==> src/rtl/reg_file_sb.sv <==
// Integer register file with NUM_RD combinational read ports, one write port,
// hardwired-zero x0, write-to-read bypass and a per-register pending-write scoreboard.
// Optional debug read port and raw scoreboard view under `REGFILE_DBG_PORT_EN.
module reg_file_sb #(
  parameter  int XLEN   = 32,
  parameter  int NREGS  = 32,
  parameter  int NUM_RD = 2,
  parameter  int BYPASS = 1,
  localparam int AW     = $clog2(NREGS),
  localparam int CW     = $clog2(NREGS + 1)
) (
  input  logic                     clk,
  input  logic                     rst_n,
  input  logic [NUM_RD*AW-1:0]     rd_addr,
  output logic [NUM_RD*XLEN-1:0]   rd_data,
  output logic [NUM_RD-1:0]        rd_busy,
  input  logic                     w_en,
  input  logic [AW-1:0]            w_addr,
  input  logic [XLEN-1:0]          w_data,
  input  logic                     iss_en,
  input  logic [AW-1:0]            iss_addr,
`ifdef REGFILE_DBG_PORT_EN
  input  logic [AW-1:0]            dbg_addr,
  output logic [XLEN-1:0]          dbg_data,
  output logic [NREGS-1:0]         dbg_busy_vec,
`endif
  output logic [CW-1:0]            busy_cnt
);

  logic [XLEN-1:0]  regs [NREGS];
  logic [NREGS-1:0] busy_q;
  logic [NREGS-1:0] busy_d;
  logic [CW-1:0]    cnt_d;
  logic             w_hit;
  logic             iss_hit;

  // Writes and issues to x0 are architecturally void.
  assign w_hit   = w_en   && (w_addr   != '0);
  assign iss_hit = iss_en && (iss_addr != '0);

  // NOTE: every variable gets a default at the top of always_comb so no path leaves it unassigned (no latch).
  always_comb begin
    busy_d = busy_q;
    if (w_hit)   busy_d[w_addr]   = 1'b0;
    // Applied after the clear so a same-address issue keeps the register busy.
    if (iss_hit) busy_d[iss_addr] = 1'b1;
    busy_d[0] = 1'b0;
    cnt_d = '0;
    for (int i = 0; i < NREGS; i++) begin
      cnt_d = cnt_d + CW'(busy_d[i]);
    end
  end

  // NOTE: the storage array is reset because every register must read 0 straight out of reset;
  // this costs a reset net on each flop instead of allowing an SRAM macro.
  always_ff @(posedge clk or negedge rst_n) begin
    if (!rst_n) begin
      for (int i = 0; i < NREGS; i++) begin
        regs[i] <= '0;
      end
    end else if (w_hit) begin
      regs[w_addr] <= w_data;
    end
  end

  // NOTE: sequential state uses non-blocking assignments so every flop samples pre-edge values.
  always_ff @(posedge clk or negedge rst_n) begin
    if (!rst_n) begin
      busy_q   <= '0;
      busy_cnt <= '0;
    end else begin
      busy_q   <= busy_d;
      busy_cnt <= cnt_d;
    end
  end

  for (genvar g = 0; g < NUM_RD; g++) begin : g_rd
    logic [AW-1:0]   addr;
    logic [XLEN-1:0] data;
    logic            bsy;

    assign addr = rd_addr[g*AW +: AW];

    always_comb begin
      data = regs[addr];
      bsy  = busy_q[addr];
      // A forwarded write retires the pending mark, unless a new writer is issued alongside it.
      if ((BYPASS != 0) && w_hit && (w_addr == addr)) begin
        data = w_data;
        if (!(iss_hit && (iss_addr == addr))) bsy = 1'b0;
      end
      // Keeps a bypassed write from leaking out while reset is held.
      if (!rst_n) begin
        data = '0;
        bsy  = 1'b0;
      end
    end

    assign rd_data[g*XLEN +: XLEN] = data;
    assign rd_busy[g]              = bsy;
  end

`ifdef REGFILE_DBG_PORT_EN
  assign dbg_data     = rst_n ? regs[dbg_addr] : '0;
  assign dbg_busy_vec = busy_q;
`endif

endmodule

==> config.mk <==
export PLATFORM = asap7
export DESIGN_NAME = reg_file_sb
export DESIGN_NICKNAME = d
export VERILOG_FILES = /design/src/rtl/reg_file_sb.sv
export SDC_FILE = /design/constraint.sdc
export NUM_CORES = 2
export LEC_CHECK = 0
export ABC_AREA = 0
export BUFFER_PORTS_ARGS = -buffer_cell BUFx2_ASAP7_75t_R
export CAP_MARGIN = 25
export CORE_MARGIN = 1
export CORE_UTILIZATION = 47
export CORNER = WC
export CTS_CLUSTER_DIAMETER = 5
export DETAILED_ROUTE_END_ITERATION = 8
export PLACE_DENSITY = 0.68
export SYNTH_ARGS = -nofsm -noshare
export SYNTH_HDL_FRONTEND = slang
export SYNTH_SLANG_ARGS = --single-unit
==> constraint.sdc <==
# times in ps, capacitances in fF
create_clock -name clk -period 1589 [get_ports clk]
set_input_delay 79.45 -clock clk [delete_from_list [all_inputs] [get_ports clk]]
set_output_delay 79.45 -clock clk [all_outputs]
set_load 5 [all_outputs]
* Yosys cells after proc, flatten, opt, wreduce, memory -nomap -nowiden
Index checks and enable logic that the tools add are counted.
** Cells by class
- Bitwise logic cells :: 6
- Mux-type cells :: 29
- Magnitude comparators :: 10
- Reduce and logical (&&, ||, !) cells :: 11
- Add/subtract/negate cells :: 30
- Eq/ne operators :: 4
** Operators by type and width (count)
- $bwmux 1024 :: 1
- $mux 32 :: 11
- $bmux 32 s5 :: 2
- $demux 32 s5 :: 1
- $add 6x1->6 :: 25
- $and 32x32->32 :: 1
- $not 32->32 :: 1
- $or 32x32->32 :: 1
- $lt 5x6->1 const B :: 4
- $eq 5x5->1 :: 4
- $ge 6x6->1 const B :: 3
- $not 5->6 :: 3
- $bmux 1 s5 :: 2
- $demux 1 s5 :: 2
- $ge 5x1->1 const B :: 2
- $mux 1 :: 10
- $reduce_bool 5->1 :: 2
- $logic_and 1x1->1 :: 9
- $add 5x1->6 :: 1
- $lt 6x1->1 const B :: 1
- $add 4x1->5 :: 1
- $add 3x1->4 :: 1
- $add 2x1->3 :: 1
- $add 1x1->2 :: 1
** Word-level totals
- Bits of input ports :: 56
- Bits in registers :: 1061
- Output and inout bits :: 72

* Longest topological paths before layout
- Depth after elaboration :: 39
- Depth in mapped cells :: 26

* Worst setup path after synthesis
OpenSTA, ideal clock, no wires.
- Path kind :: input to register
- From :: in w_addr[4]
- To :: reg busy_cnt[3]
- Arrival time :: 1253.6 ps
- Stages on the path :: 26
- Setup time :: 34.2 ps
- Path buffers :: 3
- Path slack :: 301.2 ps
- Cell sequence :: BUFx3 -> INVx1 -> AND4x1 -> AND2x2 -> BUFx2 -> BUFx2 -> OAI22x1 -> FAx1 -> INVx1 -> FAx1 -> INVx1 -> FAx1 -> INVx1 -> FAx1 -> INVx1 -> FAx1 -> INVx1 -> FAx1 -> INVx1 -> FAx1 -> INVx1 -> FAx1 -> FAx1 -> XNOR2x2 -> XNOR2x2 -> XNOR2x2
** On the way
- Elaborated cells between the ends (all ways) :: 42
** RTL lines
- from (decl) :: RTL line 18 : input logic [AW-1:0] w_addr,
- $lt 5x6->1 (implied by the code) / $ge 5x1->1 (equally long branches) :: RTL line 44 : if (w_hit) busy_d[w_addr] = 1'b0;
- $logic_and 1x1->1 (implied by the code) :: RTL line 44
- $mux 1 (implied by the code) :: RTL line 44
- $demux 1 s5 :: RTL line 44
- $not 32->32 (no line)
- $and 32x32->32 (no line)
- $mux 32 (*) :: RTL line 44
- $or 32x32->32 (no line)
- $mux 32 (*) :: RTL line 46 : if (iss_hit) busy_d[iss_addr] = 1'b1;
- via busy_d[6] :: RTL line 32 : logic [NREGS-1:0] busy_d;
- $add 5x1->6 (*) :: RTL line 50 : cnt_d = cnt_d + CW'(busy_d[i]);
- $add 6x1->6 (*) (25 in series) :: RTL line 50
- via cnt_d[3] :: RTL line 33 : logic [CW-1:0] cnt_d;
- to (signal assigned) :: RTL line 73 : busy_cnt <= cnt_d;
- to (decl) :: RTL line 27 : output logic [CW-1:0] busy_cnt
The timed path passes the listed nets; every way through them passes the cells marked *.
A chain may end at the register's enable or synchronous reset.

* Final worst setup path
- From :: in w_addr[4]
- To :: reg busy_cnt[3]
** On the way
- Elaborated cells between the ends (all ways) :: 42
** RTL lines (RTL line)
- $lt 5x6->1 (implied by the code) / $ge 5x1->1 (equally long branches) :: 44
- $logic_and 1x1->1 (implied by the code) :: 44
- $mux 1 (implied by the code) :: 44
- $demux 1 s5 :: 44
- $not 32->32 (no line)
- $and 32x32->32 (no line)
- $mux 32 (*) :: 44
- $or 32x32->32 (no line)
- $mux 32 (*) :: 46
- via busy_d[10] :: 32
- $add 6x1->6 (*) (22 in series) :: 50
- via cnt_d[3] :: 33
Marked as above.

==> flow_summary.json <==
{
  "status": "finished clean",
  "pin_count": 128,
  "numCtsBuffers": 156,
  "die_w_um": 47.4,
  "powerDensity_nw_per_um2": 2790,
  "finalMaxSlewViolations": 0,
  "synth.distinct_cells": 40,
  "wl_per_cell_um": 3.57,
  "whs_ps": 18.7,
  "nets": 8145,
  "synthFlopType": "DFFASRHQNx1",
  "fmax_mhz": 820,
  "cpPeakStageDelay_ps": 108,
  "wirelength_um": 30800,
  "cp.required_ps": 1698,
  "period_needed_ps": 1220,
  "clk_pin_slew_ps": 16,
  "via_count": 78000,
  "yosys-top-cells-area": "DFFASRHQNx1, AO21x1, NOR2x1",
  "path_cells": "BUFx2, INVx1, AND4x1, AND2x2, OAI22x1, FAx1, INVx1, FAx1, INVx1, FAx1, INVx1, FAx1, INVx1, FAx1, INVx1, FAx1, INVx1, FAx1, INVx1, FAx1, FAx1, XNOR2x2, XNOR2x2, XNOR2x2",
  "grt_pass1_vias": 65500,
  "syn_area_um2": 970,
  "rows": 167,
  "worstReg2RegStart": "busy_q[6]$_DFF_PN0_",
  "drt_iter0_markers": 2554,
  "cts_hold_buf": 6,
  "worst_path_max_delay_cell": "FAx1",
  "stdcell_count": 8609,
  "relSlewSlack_pct": 11.8,
  "end_kind": "register",
  "placed_cells": 8319,
  "grt_start_max_net_pins": 85,
  "yosys_register_bits": 1028,
  "clock_latency_ps": 154,
  "yosysSeqAreaShare_pct": 40.2,
  "grt_use_total_pct": 15.8,
  "r2r_end": "busy_cnt[3]$_DFF_PN0_",
  "worstSetupPathType": "input pin to register",
  "root_buffer": "BUFx16f",
  "design_area_um2": 1080,
  "antenna_cells": 0,
  "pre_cts_ws_ps": 243,
  "htreeDepth": 4,
  "setup_viol": 0,
  "path_common_cell": "FAx1",
  "clockBufferDepth": 3,
  "synth_area_per_cell_um2": 0.132,
  "rsz0062_at_grt": "no",
  "path_buf_inv": 9,
  "cts_setup_buffers": 0,
  "overflow": 0,
  "io_buffers": 126,
  "ys_warn_count": 1,
  "tns_ps": 0,
  "vdd_ir_drop_max_v": 0.00397,
  "placed_area_um2": 994,
  "yosysTopAreaCell": "DFFASRHQNx1",
  "p_leak_nw": 10000,
  "cp-start-kind": "input pin",
  "rr_worst_depth": 20,
  "cp_top_family": "adder cells",
  "fin_skew_ps": 12.3,
  "ff2ff_setup_slack_ps": 422,
  "hpwl_um": 18000,
  "fin_ws_ps": 369,
  "hold_viol": 0,
  "final.period_utilization_pct": 76.8,
  "grt_pass1_wl_um": 43000,
  "crit_cells": 24,
  "mostFrequentLayoutCell": "AO21x1",
  "power_mw": 3.01,
  "viasPerCell": 9.06,
  "post-route-util_pct": 52.9,
  "area_growth_pct": 11.5,
  "initial_core_util_pct": 47.4,
  "tightest_slew_ps": 282,
  "async_flop_share_pct": 100,
  "die_h_um": 47.4,
  "cts.sinks": 1028,
  "arrival_ps": 1329,
  "crit_path_start": "w_addr[4]",
  "core_um2": 2050,
  "drive_above_1_share_pct": 24.6,
  "first_pass_iters": 6,
  "cp_max_fo": 12,
  "synth_top_area_share_pct": 40.2,
  "cts_tree": "done",
  "place_congestion": 0.605,
  "cp-endpoint": "busy_cnt[3]$_DFF_PN0_",
  "drc_errors": 0,
  "drv_cap": 0,
  "min_path_type": "input pin to asynchronous set/reset pin",
  "ant_nets": 0,
  "syn_inst": 7340,
  "final_cell_mix": "AO21x1, NOR2x1, DFFASRHQNx1, TIEHIx1, OA211x2",
  "die-area_um2": 2250
}
[how the worst min path moves through the flow]
stage | startpoint | end | slack, ps | depth (start not counted)
floorplan | rst_n | busy_cnt[0]$_DFF_PN0_ | 51 | 0
global placement | busy_q[4]$_DFF_PN0_ | busy_q[4]$_DFF_PN0_ | 90 | 1
detailed placement | busy_q[28]$_DFF_PN0_ | busy_q[28]$_DFF_PN0_ | 92 | 1
CTS | w_data[27] | regs[635]$_DFFE_PN0P_ | 0.9 | 3
global route | w_data[27] | regs[635]$_DFFE_PN0P_ | 12 | 3
finish | rst_n | regs[324]$_DFFE_PN0P_ | 19 | 3
[routing by layer]
layer	wire length (µm)	global-route usage, %	part of all wire (%)
M4	5230	5.14	17
M3	15000	32.4	49
M5	918	3.18	3.0
M2	9630	36.6	31
M7	24	0.0806	0.078
M6	11	0.0191	0.036
[sequential cells by signal, summed over array words and instances, names as in the netlist]
name / cells
busy_cnt: 5
busy_q: 31
regs: 992
[synthesized netlist by cell type, types with 10 or more instances]
| library cell | number |
|---|---|
| OAI21x1 | 27 |
| FAx1 | 24 |
| OA21x2 | 252 |
| AO32x1 | 28 |
| OAI22x1 | 46 |
| AO21x1 | 1307 |
| AOI21x1 | 14 |
| AO221x1 | 42 |
| AOI211x1 | 83 |
| OR2x2 | 134 |
| DFFASRHQNx1 | 1028 |
| AND4x1 | 10 |
| AND2x2 | 183 |
| OR4x1 | 109 |
| OR3x1 | 54 |
| OA33x2 | 12 |
| OA211x2 | 761 |
| BUFx3 | 102 |
| NAND2x1 | 734 |
| OA22x2 | 11 |
| NOR2x1 | 1062 |
| AO33x2 | 10 |
| INVx1 | 482 |
| BUFx4f | 14 |
| OA31x2 | 39 |
| BUFx2 | 611 |
| BUFx6f | 13 |
| AND3x1 | 83 |
| XNOR2x2 | 25 |
[tightest hold or removal path: cells and delay by family]
| family | cells | cell delay, ps |
|---|---|---|
| buffers and inverters | 3 | 129 |
[where the power goes]
group	internal, mW	switching, mW
Clock	0.890	0.328
Sequential	0.767	0.151
Combinational	0.459	0.409
Total	2.12	0.888
[area by class of cell]
| type | instances | area (µm²) |
|---|---|---|
| clock inverters | 69 | 8.24 |
| multi-input cells | 5078 | 500 |
| repair buffers | 285 | 25.6 |
| flip-flops and latches | 1028 | 390 |
| fillers | 10200 | 964 |
| inverters | 487 | 21.8 |
| clock buffers | 215 | 78.3 |
| tie cells | 1029 | 45.0 |
| well taps | 418 | 12.2 |
[cells by family (layout without fill, tap and decap cells)]
kind of cell / after synthesis / in the layout / synth area share (%)
xor+xnor: 26 / 26 / 0.430
buf+inv: 1232 / 1056 / 8.22
other cells: 2 / 1029 / 0.00902
simple gates: 2376 / 2376 / 21.6
compound gates: 2650 / 2650 / 29.0
fa+ha+maj: 26 / 26 / 0.532
flops: 1028 / 1028 / 40.2
(Power assumes the default switching activity.)
